==> config.mk <==
export PLATFORM = asap7
export DESIGN_NAME = vga_sync_gen
export DESIGN_NICKNAME = d
export VERILOG_FILES = /design/src/rtl/vga_sync_gen.sv
export SDC_FILE = /design/constraint.sdc
export NUM_CORES = 1
export LEC_CHECK = 0
export ABC_AREA = 1
export BUFFER_PORTS_ARGS = -buffer_cell BUFx2_ASAP7_75t_R
export CAP_MARGIN = 20
export CORE_MARGIN = 1
export CORE_UTILIZATION = 40
export CORNER = BC
export CTS_BUF_LIST = BUFx8_ASAP7_75t_R BUFx16f_ASAP7_75t_R
export DETAILED_ROUTE_END_ITERATION = 10
export GPL_TIMING_DRIVEN = 0
export PLACE_DENSITY = 0.63
export SYNTH_ARGS = -nofsm -noshare
export SYNTH_HDL_FRONTEND = slang
export SYNTH_SLANG_ARGS = --single-unit
==> constraint.sdc <==
# times in ps, capacitances in fF
create_clock -name VGA_clk -period 290 [get_ports VGA_clk]
set_input_delay 14.5 -clock VGA_clk [delete_from_list [all_inputs] [get_ports VGA_clk]]
set_output_delay 14.5 -clock VGA_clk [all_outputs]
set_load 1 [all_outputs]
==> src/rtl/vga_sync_gen.sv <==
// VGA raster timing generator: coordinates, syncs and display/line/frame qualifiers.
// Optional frame counter enabled by defining VGA_SYNC_FRAME_CNT_EN.
module vga_sync_gen #(
  parameter int H_VISIBLE = 640,
  parameter int H_FRONT   = 16,
  parameter int H_SYNC    = 96,
  parameter int H_BACK    = 48,
  parameter int V_VISIBLE = 480,
  parameter int V_FRONT   = 10,
  parameter int V_SYNC    = 2,
  parameter int V_BACK    = 33,
  parameter bit H_POL     = 1'b0,
  parameter bit V_POL     = 1'b0,
  parameter int CNT_W     = 10
) (
  input  logic             VGA_clk,
  input  logic             rst_n,
  input  logic             en,
  output logic [CNT_W-1:0] xCount,
  output logic [CNT_W-1:0] yCount,
  output logic             hsync,
  output logic             vsync,
  output logic             displayArea,
  output logic             line_start,
  output logic             frame_start,
  output logic [7:0]       frameCount
);

  localparam int H_TOTAL = H_VISIBLE + H_FRONT + H_SYNC + H_BACK;
  localparam int V_TOTAL = V_VISIBLE + V_FRONT + V_SYNC + V_BACK;

  localparam logic [CNT_W-1:0] H_LAST = CNT_W'(H_TOTAL - 1);
  localparam logic [CNT_W-1:0] V_LAST = CNT_W'(V_TOTAL - 1);

  // One extra bit so a sync window ending exactly at 2^CNT_W cannot wrap to zero.
  localparam logic [CNT_W:0] H_VIS_E  = (CNT_W+1)'(H_VISIBLE);
  localparam logic [CNT_W:0] V_VIS_E  = (CNT_W+1)'(V_VISIBLE);
  localparam logic [CNT_W:0] HS_START = (CNT_W+1)'(H_VISIBLE + H_FRONT);
  localparam logic [CNT_W:0] HS_END   = (CNT_W+1)'(H_VISIBLE + H_FRONT + H_SYNC);
  localparam logic [CNT_W:0] VS_START = (CNT_W+1)'(V_VISIBLE + V_FRONT);
  localparam logic [CNT_W:0] VS_END   = (CNT_W+1)'(V_VISIBLE + V_FRONT + V_SYNC);

  logic [CNT_W-1:0] r_x;
  logic [CNT_W-1:0] r_y;
  logic             r_hs;
  logic             r_vs;
  logic             r_da;
  logic             r_ls;
  logic             r_fs;
  logic [CNT_W-1:0] w_x_nxt;
  logic [CNT_W-1:0] w_y_nxt;
  logic             w_wrap;

  function automatic logic hs_dec(input logic [CNT_W-1:0] x);
    logic [CNT_W:0] xe;
    xe = {1'b0, x};
    return ((xe >= HS_START) && (xe < HS_END)) ? H_POL : ~H_POL;
  endfunction

  function automatic logic vs_dec(input logic [CNT_W-1:0] y);
    logic [CNT_W:0] ye;
    ye = {1'b0, y};
    return ((ye >= VS_START) && (ye < VS_END)) ? V_POL : ~V_POL;
  endfunction

  function automatic logic da_dec(input logic [CNT_W-1:0] x, input logic [CNT_W-1:0] y);
    return ({1'b0, x} < H_VIS_E) && ({1'b0, y} < V_VIS_E);
  endfunction

  always_comb begin
    w_x_nxt = r_x + CNT_W'(1);
    w_y_nxt = r_y;
    if (r_x == H_LAST) begin
      w_x_nxt = '0;
      w_y_nxt = (r_y == V_LAST) ? '0 : r_y + CNT_W'(1);
    end
  end

  assign w_wrap = (w_x_nxt == '0) && (w_y_nxt == '0);

  // Decode is taken from the next position so every output describes the same pixel.
  always_ff @(posedge VGA_clk) begin
    if (!rst_n) begin
      r_x  <= H_LAST;
      r_y  <= V_LAST;
      r_hs <= ~H_POL;
      r_vs <= ~V_POL;
      r_da <= 1'b0;
      r_ls <= 1'b0;
      r_fs <= 1'b0;
    end else if (en) begin
      r_x  <= w_x_nxt;
      r_y  <= w_y_nxt;
      r_hs <= hs_dec(w_x_nxt);
      r_vs <= vs_dec(w_y_nxt);
      r_da <= da_dec(w_x_nxt, w_y_nxt);
      r_ls <= (w_x_nxt == '0);
      r_fs <= w_wrap;
    end
  end

`ifdef VGA_SYNC_FRAME_CNT_EN
  logic [7:0] r_fc;

  always_ff @(posedge VGA_clk) begin
    if (!rst_n) begin
      r_fc <= 8'd0;
    end else if (en && w_wrap) begin
      r_fc <= r_fc + 8'd1;
    end
  end

  assign frameCount = r_fc;
`else
  assign frameCount = 8'd0;
`endif

  assign xCount      = r_x;
  assign yCount      = r_y;
  assign hsync       = r_hs;
  assign vsync       = r_vs;
  assign displayArea = r_da;
  assign line_start  = r_ls;
  assign frame_start = r_fs;

endmodule

==> results.md, run 1 <==
- Switching part of the total power: 0.381
- Root Buffer Master: BUFx8
- Clock latency on the worst-skew pair: 36 ps
- MaxCap Viol Count: 0
- Largest net degree at the start of global routing: 15
- Top cells by area, synth: DFFHQNx1 (24%), NAND2x1 (9.7%), AO21x1 (6.6%)
- Status: finished clean
- Seq pwr share: 0.371
- Post-synthesis sequential area ratio: 0.238
- Least-Margin Pin Slew: 56.4 ps
- Post-Syn Area: 30.6 um^2
- Via count: 2,108
- Die Ht: 10.7 um
- P&R area growth vs syn: 15.2%
- Global-route wire length before repair: 923 um
- Top-area cell type share of the netlist area: 0.238
- Cell taking the most area after synthesis: DFFHQNx1
- Setup crit start kind: flop
- Hold_ws: 6.34 ps
- Post-route clock period utilization: 0.770
- Int Pwr: 0.260 mW
- Synthesized instance count: 254
- R2R Setup Slk: 67 ps
- Nets: 295
- Violation count after the first detailed-route iteration: 26
- Final wirelength: 582 um
- GRT Util Overall: 0.0641
- Yosys warning count: 1
- Synthesized flop and latch total: 25
- Num CTS Buffers: 3
- Initial core utilization: 0.407
- Fin crit period: 223 ps
- Clock skew: 2.14 ps
- Combinational power share: 0.407
- CTS Hold Bufs: 0
- Routed wire per std cell: 1.64 um
- DIE AREA: 115 um^2
- Req. time, crit path: 319 ps
- # DRC: 0
- Clock share of power: 0.222
- Critical path arrival: 252 ps
- CTS clock-pin slew for the worst setup and hold paths: 15 ps
- Post-CTS Resized: 0
- TritonCTS clock tree: done
- Global route overflow: 0
- FFs w/ async S/R, synth: 0
- PwrDens: 11,900 nW/um^2
- Fmax: 4480 MHz
- I/O pin count: 36
- H-Tree Depth: 1
- Post-detail-place hpwl: 477 um
- Clk sink count: 25
- Die width: 10.7 um
- Rows: 32
- Worst Setup End Kind: flop
- Fraction of layout cells with a size suffix above 1: 0.368
- Crit Path Class: flop to flop
- Final-report hold violation count: 0
- Clock Path Buffers: 2
- Final ANT Viol Nets: 0
- Placer congestion estimate: 0.551
- FILL cells: 423
- Peak VDD IR: 4.21 mV
- Dominant cell by count in the synthesized netlist: NAND2x1
- Unrepaired setup endpoints after global routing: false
- Worst-path fanout max: 4
- Ant. Diodes: 0
- Synth top cells by count: NAND2x1 (34), DFFHQNx1 (25), AO21x1 (23), INVx1 (23), NOR2x1 (21)
- Number of global-route vias before repair: 1,981
- Pleak: 21.8 nW
- Setup violators final: 0
- Post-CTS setup buffer count: 0
- Post-synth top flop: DFFHQNx1
- Core area: 75.1 um^2
- Final Max Tran Viols: 0
- Via/cell ratio: 5.94
- Drt pass-1 iters: 3
- Sw power: 0.160 mW
- Cell variety after synth: 29
- Port bufs: 26
- Hold Crit Class: input pin to flop
- Syn_area_per_cell: 0.120 um^2
- Sum Neg Setup Slack: 0 ps
- Worst slew margin: 0.824
-- logic make-up (layout without fill, tap and decap cells) --
group,after synthesis,in the layout,share of synthesized area
buffers and inverters,52,82,0.108
flip-flops,25,25,0.238
other,1,8,0.00143
AO/OA/AOI/OAI,66,66,0.226
XOR/XNOR,11,11,0.0586
AND/OR/NAND/NOR,99,99,0.368
-- metrics by stage --
stage               setup slack (ps)  instance area (um^2)  cells  power, mW   util
finish                          66.6                  35.3    355      0.420  0.469
global route                    60.4                  35.3    355      0.433  0.469
CTS                             67.2                  35.3    355      0.422  0.469
detailed placement              63.1                  34.7    351      0.332  0.462
global placement                63.3                  34.7    351      0.331  0.462
floorplan                       76.6                  30.9    261      0.307      -
-- power groups by stage --
| stage | Combinational, mW | Sequential [mW] | Clock (mW) |
|---|---|---|---|
| final | 0.171 | 0.156 | 0.0934 |
| after global routing | 0.179 | 0.156 | 0.0975 |
| after CTS | 0.172 | 0.156 | 0.0945 |
| after detailed placement | 0.172 | 0.160 | 0 |
| after global placement | 0.171 | 0.160 | 0 |
| after floorplan | 0.149 | 0.159 | 0 |
-- cells in the final DEF, fill, tap and decap left out, drive strengths merged --
master / synthesis / routed
DFFHQN: 25 / 25
AO21: 23 / 23
AND2: 7 / 7
NAND3: 10 / 10
OAI21: 12 / 12
NOR3: 8 / 8
AOI21: 17 / 17
INV: 34 / 35
NOR2: 31 / 31
BUF: 18 / 47
OA21: 11 / 11
NAND2: 39 / 39
OA211: 2 / 2
AND3: 2 / 2
AOI211: 1 / 1
XOR2: 11 / 11
TIELO: 1 / 8
AND4: 1 / 1
OR2: 1 / 1
-- registers in the layout, indices dropped and copies added (netlist names) --
name / cells
line_start: 1
frame_start: 1
displayArea: 1
yCount: 10
hsync: 1
xCount: 10
vsync: 1
-- layer usage --
| layer | share of wire | up-vias | GRT usage | wire [um] |
|---|---|---|---|---|
| M1 | - | 858 | - | - |
| M2 | 0.41 | 1147 | 0.144 | 240 |
| M3 | 0.49 | 80 | 0.132 | 283 |
| M4 | 0.072 | 23 | 0.0183 | 42 |
| M5 | 0.027 | 0 | 0.0157 | 16 |
| M6 | 0 | 0 | 0 | 0 |
| M7 | 0 | - | 0 | 0 |
-- final timing paths --
path | startpoint | end | cells after the start
worst max-delay path | yCount[2] | vsync | 10
worst min-delay path | rst_n | yCount[0] | 3
worst min register to register | frame_start | frame_start | 3
worst max register to register | yCount[2] | vsync | 10
-- area by class of cell --
class	instances	area, um^2	share of cell area
multi-input combinational	176	20.0	0.567
inverter	34	1.75	0.0496
clock inverter	1	0.0583	0.00165
tap	64	1.87	0.0529
buffer	18	1.55	0.0438
sequential	25	7.29	0.207
clock buffer	3	0.525	0.0149
timing repair buffer	26	1.90	0.0538
tie	8	0.350	0.00993
-- critical path, stage by stage, from the launching register on --
cell	delay [ps]
DFFHQNx1	56
NOR2x2	21
NAND2x1	21
INVx1	15
NAND2x1	12
NOR2x1	11
XOR2x2	30
NOR2x1	11
NAND3x1	17
OAI21x1	13
NAND2x2	9
Power figures use the tool's default switching activity.
==> inputs of run 2 (changes only) <==
--- a/config.mk
+++ b/config.mk
@@ -5,7 +5,7 @@
 export SDC_FILE = /design/constraint.sdc
 export NUM_CORES = 1
 export LEC_CHECK = 0
-export ABC_AREA = 1
+export ABC_AREA = 0
 export BUFFER_PORTS_ARGS = -buffer_cell BUFx2_ASAP7_75t_R
 export CAP_MARGIN = 20
 export CORE_MARGIN = 1
@@ -14,7 +14,7 @@
 export CTS_BUF_LIST = BUFx8_ASAP7_75t_R BUFx16f_ASAP7_75t_R
 export DETAILED_ROUTE_END_ITERATION = 10
 export GPL_TIMING_DRIVEN = 0
-export PLACE_DENSITY = 0.63
+export PLACE_DENSITY = 0.67
 export SYNTH_ARGS = -nofsm -noshare
 export SYNTH_HDL_FRONTEND = slang
 export SYNTH_SLANG_ARGS = --single-unit
==> constraint.sdc (replaced) <==
# times in ps, capacitances in fF
create_clock -name VGA_clk -period 180 [get_ports VGA_clk]
set_input_delay 9 -clock VGA_clk [delete_from_list [all_inputs] [get_ports VGA_clk]]
set_output_delay 9 -clock VGA_clk [all_outputs]
set_load 1 [all_outputs]
==> run 2 against run 1 <==
Against the previous run:
- the run now ends with setup timing unresolved
- highest routed layer unchanged
- clock skew decreased by 0.23 ps
- critical path type unchanged
- maximum frequency increased by 4.1%
- synthesized cell count decreased by 19%
- flip-flop and latch count unchanged
- combinational power increased by 47%
- wire length decreased by 11%
- non-clock buffer count increased by 33
- utilization increased by 6.6 points
- die area decreased by 18%
==> results.md, run 2 <==
- Placer congestion estimate: 0.500
- Top cells by area, synth: DFFHQNx1 (30%), NAND2x1 (6.9%), INVx1 (5.3%)
- Fraction of layout cells with a size suffix above 1: 0.474
- Violation count after the first detailed-route iteration: 17
- Post-synth top flop: DFFHQNx1
- Final-report hold violation count: 0
- Cell Area, Placed: 27.9 um^2
- Register-to-Register Path Depth: 8
- Commonest non-fill, non-tap cell in the layout: BUFx2
- Cell variety after synth: 34
- Hold Crit Class: input pin to flop
- Critical Path Sink: frame_start
- Synth top cells by count: INVx1 (29), DFFHQNx1 (25), NAND2x1 (19)
- Die Ht: 9.75 um
- Global route overflow: 0
- Via count: 1,942
- Number of global-route vias before repair: 1,815
- Worst Setup End Kind: flop
- Crit Path Class: flop to flop
- Post-route clock period utilization: 1.19
- Clock latency on the worst-skew pair: 36 ps
- Ant. Diodes: 0
- Via/cell ratio: 5.92
- Int Pwr: 0.442 mW
- Nets: 276
- CTS clock-pin slew for the worst setup and hold paths: 14 ps
- Clock share of power: 0.230
- PwrDens: 20,500 nW/um^2
- H-Tree Depth: 1
- P&R area growth vs syn: 30.1%
- Seq pwr share: 0.379
- MaxCap Viol Count: 0
- DIE AREA: 95.0 um^2
- Largest net degree at the start of global routing: 15
- Pleak: 22.3 nW
- Post-route setup slack: -34.5 ps
- Unrepaired setup endpoints after global routing: true
- Combinational power share: 0.391
- Port bufs: 27
- Yosys warning count: 1
- Post-Syn Area: 24.0 um^2
- Post-detail-place hpwl: 352 um
- Root Buffer Master: BUFx8
- I/O pin count: 36
- Design area: 31.2 um^2
- Routed wire per std cell: 1.57 um
- Final ANT Viol Nets: 0
- # DRC: 0
- Status: finished, violations left
- Post-synthesis sequential area ratio: 0.304
- Setup violators final: 12
- GRT Util Overall: 0.0683
- Final Max Tran Viols: 0
- Global-route wire length before repair: 834 um
- Fin crit period: 215 ps
- Clock skew: 1.91 ps
- Worst-path fanout max: 8
- Initial core utilization: 0.411
- Synthesized instance count: 207
- Drt pass-1 iters: 4
- Rows: 28
- FILL cells: 337
- Switching part of the total power: 0.310
- Violated checks: setup timing
- Cell taking the most area after synthesis: DFFHQNx1
- Core area: 58.4 um^2
- FFs w/ async S/R, synth: 0
- Clock Path Buffers: 2
- Die width: 9.75 um
- Fmax: 4660 MHz
- R2R Setup Slk: -35 ps
- End of the worst register-to-register path: frame_start
- Final wirelength: 516 um
- Clk sink count: 25
- Dominant cell by count in the synthesized netlist: INVx1
- Least-Margin Pin Slew: 53.0 ps
- R2r startpoint: xCount[4]
- Worst setup path start: xCount[4]
- Worst slack, placed: -51.4 ps
- Sw power: 0.199 mW
- TritonCTS clock tree: done
- Peak VDD IR: 4.28 mV
- Most frequent cells in the layout: BUFx2 (43), INVx1 (29), BUFx3 (27), DFFHQNx1 (20), NAND2x1 (19)
- Syn_area_per_cell: 0.116 um^2
- Worst slew margin: 0.834
- Setup crit start kind: flop
- Synthesized flop and latch total: 25
- Critical path arrival: 243 ps
- Top-area cell type share of the netlist area: 0.304
- Num CTS Buffers: 3
- Req. time, crit path: 209 ps
run 2: cell families (layout without fill, tap and decap cells):
family	Yosys count	in the layout	synth area share
xor gates and xnor gates	5	5	0.0346
buffers and inverters	53	111	0.146
AOI/OAI and AO/OA	39	39	0.178
and+or+nand+nor	84	84	0.336
other	1	8	0.00182
DFF	25	25	0.304
run 2: how the worst min path moves through the flow:
stage | cells past startpoint | from | to | slack [ps]
2_1_floorplan | 2 | rst_n | yCount[2] | 20
3_3_place_gp | 3 | rst_n | yCount[2] | 34
3_5_place_dp | 3 | rst_n | yCount[2] | 34
4_1_cts | 3 | en | yCount[0] | 4
5_1_grt | 3 | en | yCount[0] | 4
6_report | 3 | en | yCount[0] | 3
run 2: cell type report:
| class | count | area (um^2) | area share |
|---|---|---|---|
| plain buffers | 21 | 1.91 | 0.0611 |
| inverters | 30 | 1.33 | 0.0425 |
| clock inverters | 1 | 0.0583 | 0.00187 |
| well taps | 56 | 1.63 | 0.0523 |
| repair buffers | 56 | 4.61 | 0.147 |
| multi-input cells | 128 | 13.5 | 0.431 |
| tie cells | 8 | 0.350 | 0.0112 |
| flip-flops and latches | 25 | 7.36 | 0.236 |
| clock buffers | 3 | 0.525 | 0.0168 |
run 2: per-layer routing:
metal	global-route usage	routed length [um]
M4	0.0186	46
M3	0.130	246
M6	0	0
M5	0.0286	18
M7	0	0
M2	0.155	204
run 2: timing repair:
item,CTS,global route
resized for setup,9,1
setup endpoints to repair,14,15
hold endpoints to repair,1,0
setup buffers,22,6
hold buffers,1,0
pin swaps,10,7
run 2: power groups by stage:
stage | registers [mW] | clock network [mW] | logic (mW)
final | 0.243 | 0.148 | 0.251
after global routing | 0.244 | 0.155 | 0.260
after CTS | 0.243 | 0.149 | 0.246
after detailed placement | 0.252 | 0 | 0.206
after global placement | 0.252 | 0 | 0.206
after floorplan | 0.250 | 0 | 0.176
run 2: through the flow:
| step | cells | hold WS (ps) | utilization | setup TNS, ps | total power, mW |
|---|---|---|---|---|---|
| 2_1_floorplan | 214 | 20.0 | - | -336 | 0.426 |
| 6_report | 328 | 3.28 | 0.535 | -266 | 0.641 |
| 3_3_place_gp | 297 | 33.9 | 0.478 | -446 | 0.459 |
| 5_1_grt | 328 | 3.57 | 0.535 | -332 | 0.659 |
| 4_1_cts | 324 | 3.56 | 0.531 | -275 | 0.638 |
| 3_5_place_dp | 297 | 34.4 | 0.478 | -459 | 0.459 |
run 2: worst max-delay path, cell delays in order, from the launching register on:
cell	delay, ps
DFFHQNx1	44
OR5x1	37
BUFx6f	16
OR3x1	21
BUFx6f	16
AOI21x1	10
OA22x2	17
AND5x1	30
AO21x2	15
==> inputs of run 3 (changes only) <==
--- a/config.mk
+++ b/config.mk
@@ -8,6 +8,7 @@
 export ABC_AREA = 0
 export BUFFER_PORTS_ARGS = -buffer_cell BUFx2_ASAP7_75t_R
 export CAP_MARGIN = 20
+export CORE_ASPECT_RATIO = 0.8
 export CORE_MARGIN = 1
 export CORE_UTILIZATION = 40
 export CORNER = BC
@@ -15,6 +16,7 @@
 export DETAILED_ROUTE_END_ITERATION = 10
 export GPL_TIMING_DRIVEN = 0
 export PLACE_DENSITY = 0.67
+export SKIP_LAST_GASP = 1
 export SYNTH_ARGS = -nofsm -noshare
 export SYNTH_HDL_FRONTEND = slang
 export SYNTH_SLANG_ARGS = --single-unit
==> run 3 against run 2 <==
Against the previous run:
- the flow still finishes with violations (setup timing)
- setup slack worse by 2.4 ps
- sequential power about the same
- via count up 1.9%
- total power up 10%
- sequential share of layout area down 0.15 points
- wire length up 0.58%
- maximum frequency down 1.1%
==> results.md, run 3 (synthesis results as in run 2) <==
- Worst slew margin: 0.839
- Violation count after the first detailed-route iteration: 35
- R2R Setup Slk: -37 ps
- H-Tree Depth: 1
- Number of global-route vias before repair: 1,772
- Largest net degree at the start of global routing: 16
- Via/cell ratio: 6.15
- Rows: 25
- Switching part of the total power: 0.293
- Clock share of power: 0.286
- Int Pwr: 0.500 mW
- Placer congestion estimate: 0.504
- Post-Layout Cell Count: 322
- Clock skew: 2.40 ps
- Sw power: 0.208 mW
- Clock latency on the worst-skew pair: 37 ps
- Final Max Tran Viols: 0
- Routed wire per std cell: 1.61 um
- MaxCap Viol Count: 0
- Hold Crit Class: input pin to flop
- Port bufs: 27
- Root Buffer Master: BUFx8
- Peak VDD IR: 5.73 mV
- Final-report hold violation count: 0
- Final wirelength: 519 um
- Combinational power share: 0.371
- Ant. Diodes: 0
- Post-detail-place hpwl: 360 um
- Crit Path Class: flop to flop
- Pleak: 22.9 nW
- Drt pass-1 iters: 2
- Setup violators final: 17
- Sum Neg Setup Slack: -381 ps
- Least-Margin Pin Slew: 51.7 ps
- Worst-path fanout max: 8
- Worst slack, placed: -50.3 ps
- Clk sink count: 25
- Num CTS Buffers: 3
- Fraction of layout cells with a size suffix above 1: 0.471
- DP Cell Count: 291
- Core area: 58.0 um^2
- Seq pwr share: 0.343
- Critical path arrival: 251 ps
- Violated checks: setup timing
- Most frequent cells in the layout: BUFx2 (43), INVx1 (29), BUFx3 (23), NAND2x1 (19), DFFHQNx1 (19)
- Commonest non-fill, non-tap cell in the layout: BUFx2
- Post-route setup slack: -36.9 ps
- Hold_ws: 2.11 ps
- I/O pin count: 36
- Status: finished, violations left
- Global route overflow: 0
- Cell Area, Placed: 27.7 um^2
- Nets: 276
- Post-route clock period utilization: 1.21
- Design area: 31.5 um^2
- DIE AREA: 95.2 um^2
- Worst Setup End Kind: flop
- TritonCTS clock tree: done
- Final ANT Viol Nets: 0
- Initial core utilization: 0.414
- P&R area growth vs syn: 31.2%
- Global-route wire length before repair: 815 um
- Fmax: 4610 MHz
- CTS clock-pin slew for the worst setup and hold paths: 15 ps
- GRT Util Overall: 0.0674
- Die width: 10.7 um
- Setup crit start kind: flop
- Via count: 1,979
- PwrDens: 22,500 nW/um^2
- Unrepaired setup endpoints after global routing: true
- Fin crit period: 217 ps
- Die Ht: 8.93 um
- Clock Path Buffers: 2
- # DRC: 0
- Req. time, crit path: 214 ps
run 3: critical path, cell delays in order, from the launching register on:
cell	delay [ps]
DFFHQNx1	38
BUFx6f	17
OR4x1	28
OR4x2	39
OR3x1	30
OR3x1	28
XNOR2x1	17
AND2x2	14
run 3: layout make-up:
| type | count | area (um^2) |
|---|---|---|
| flip-flops and latches | 25 | 7.38 |
| multi-input cells | 128 | 13.4 |
| repair buffers | 54 | 4.55 |
| well taps | 50 | 1.46 |
| plain buffers | 23 | 2.20 |
| clock buffers | 4 | 0.846 |
| inverters | 30 | 1.33 |
| fillers | 334 | 26.4 |
| tie cells | 8 | 0.350 |
run 3: what timing repair did:
action,CTS,global route
setup buffers,17,9
pin swaps,15,14
hold buffers,1,0
resized for setup,9,3
hold endpoints to repair,1,0
setup endpoints to repair,15,19
run 3: worst paths after layout:
check        startpoint        end  cells after the start
min                  en  yCount[0]                      3
min reg2reg       hsync      hsync                      2
max           yCount[1]  yCount[8]                      7
max reg2reg   yCount[1]  yCount[8]                      7
run 3: power groups by stage:
stage                     sequential [mW]  combinational (mW)  clock [mW]
final                               0.243               0.263       0.203
after global routing                0.244               0.273       0.208
after CTS                           0.243               0.245       0.202
after detailed placement            0.252               0.207           0
after global placement              0.252               0.206           0
after floorplan                     0.250               0.176           0
run 3: stage by stage:
| step | utilization | total power [mW] |
|---|---|---|
| after floorplan | - | 0.426 |
| after global placement | 0.479 | 0.459 |
| after detailed placement | 0.479 | 0.459 |
| after CTS | 0.525 | 0.690 |
| after global routing | 0.544 | 0.724 |
| final | 0.544 | 0.708 |
run 3: layer usage:
metal | vias to the layer above | global-route usage | wire, um
M2 | 1023 | 0.163 | 216
M3 | 136 | 0.119 | 225
M4 | 20 | 0.0280 | 61
M5 | 0 | 0.0209 | 15
M7 | - | 0 | 0
M6 | 0 | 0 | 0
M1 | 800 | - | -
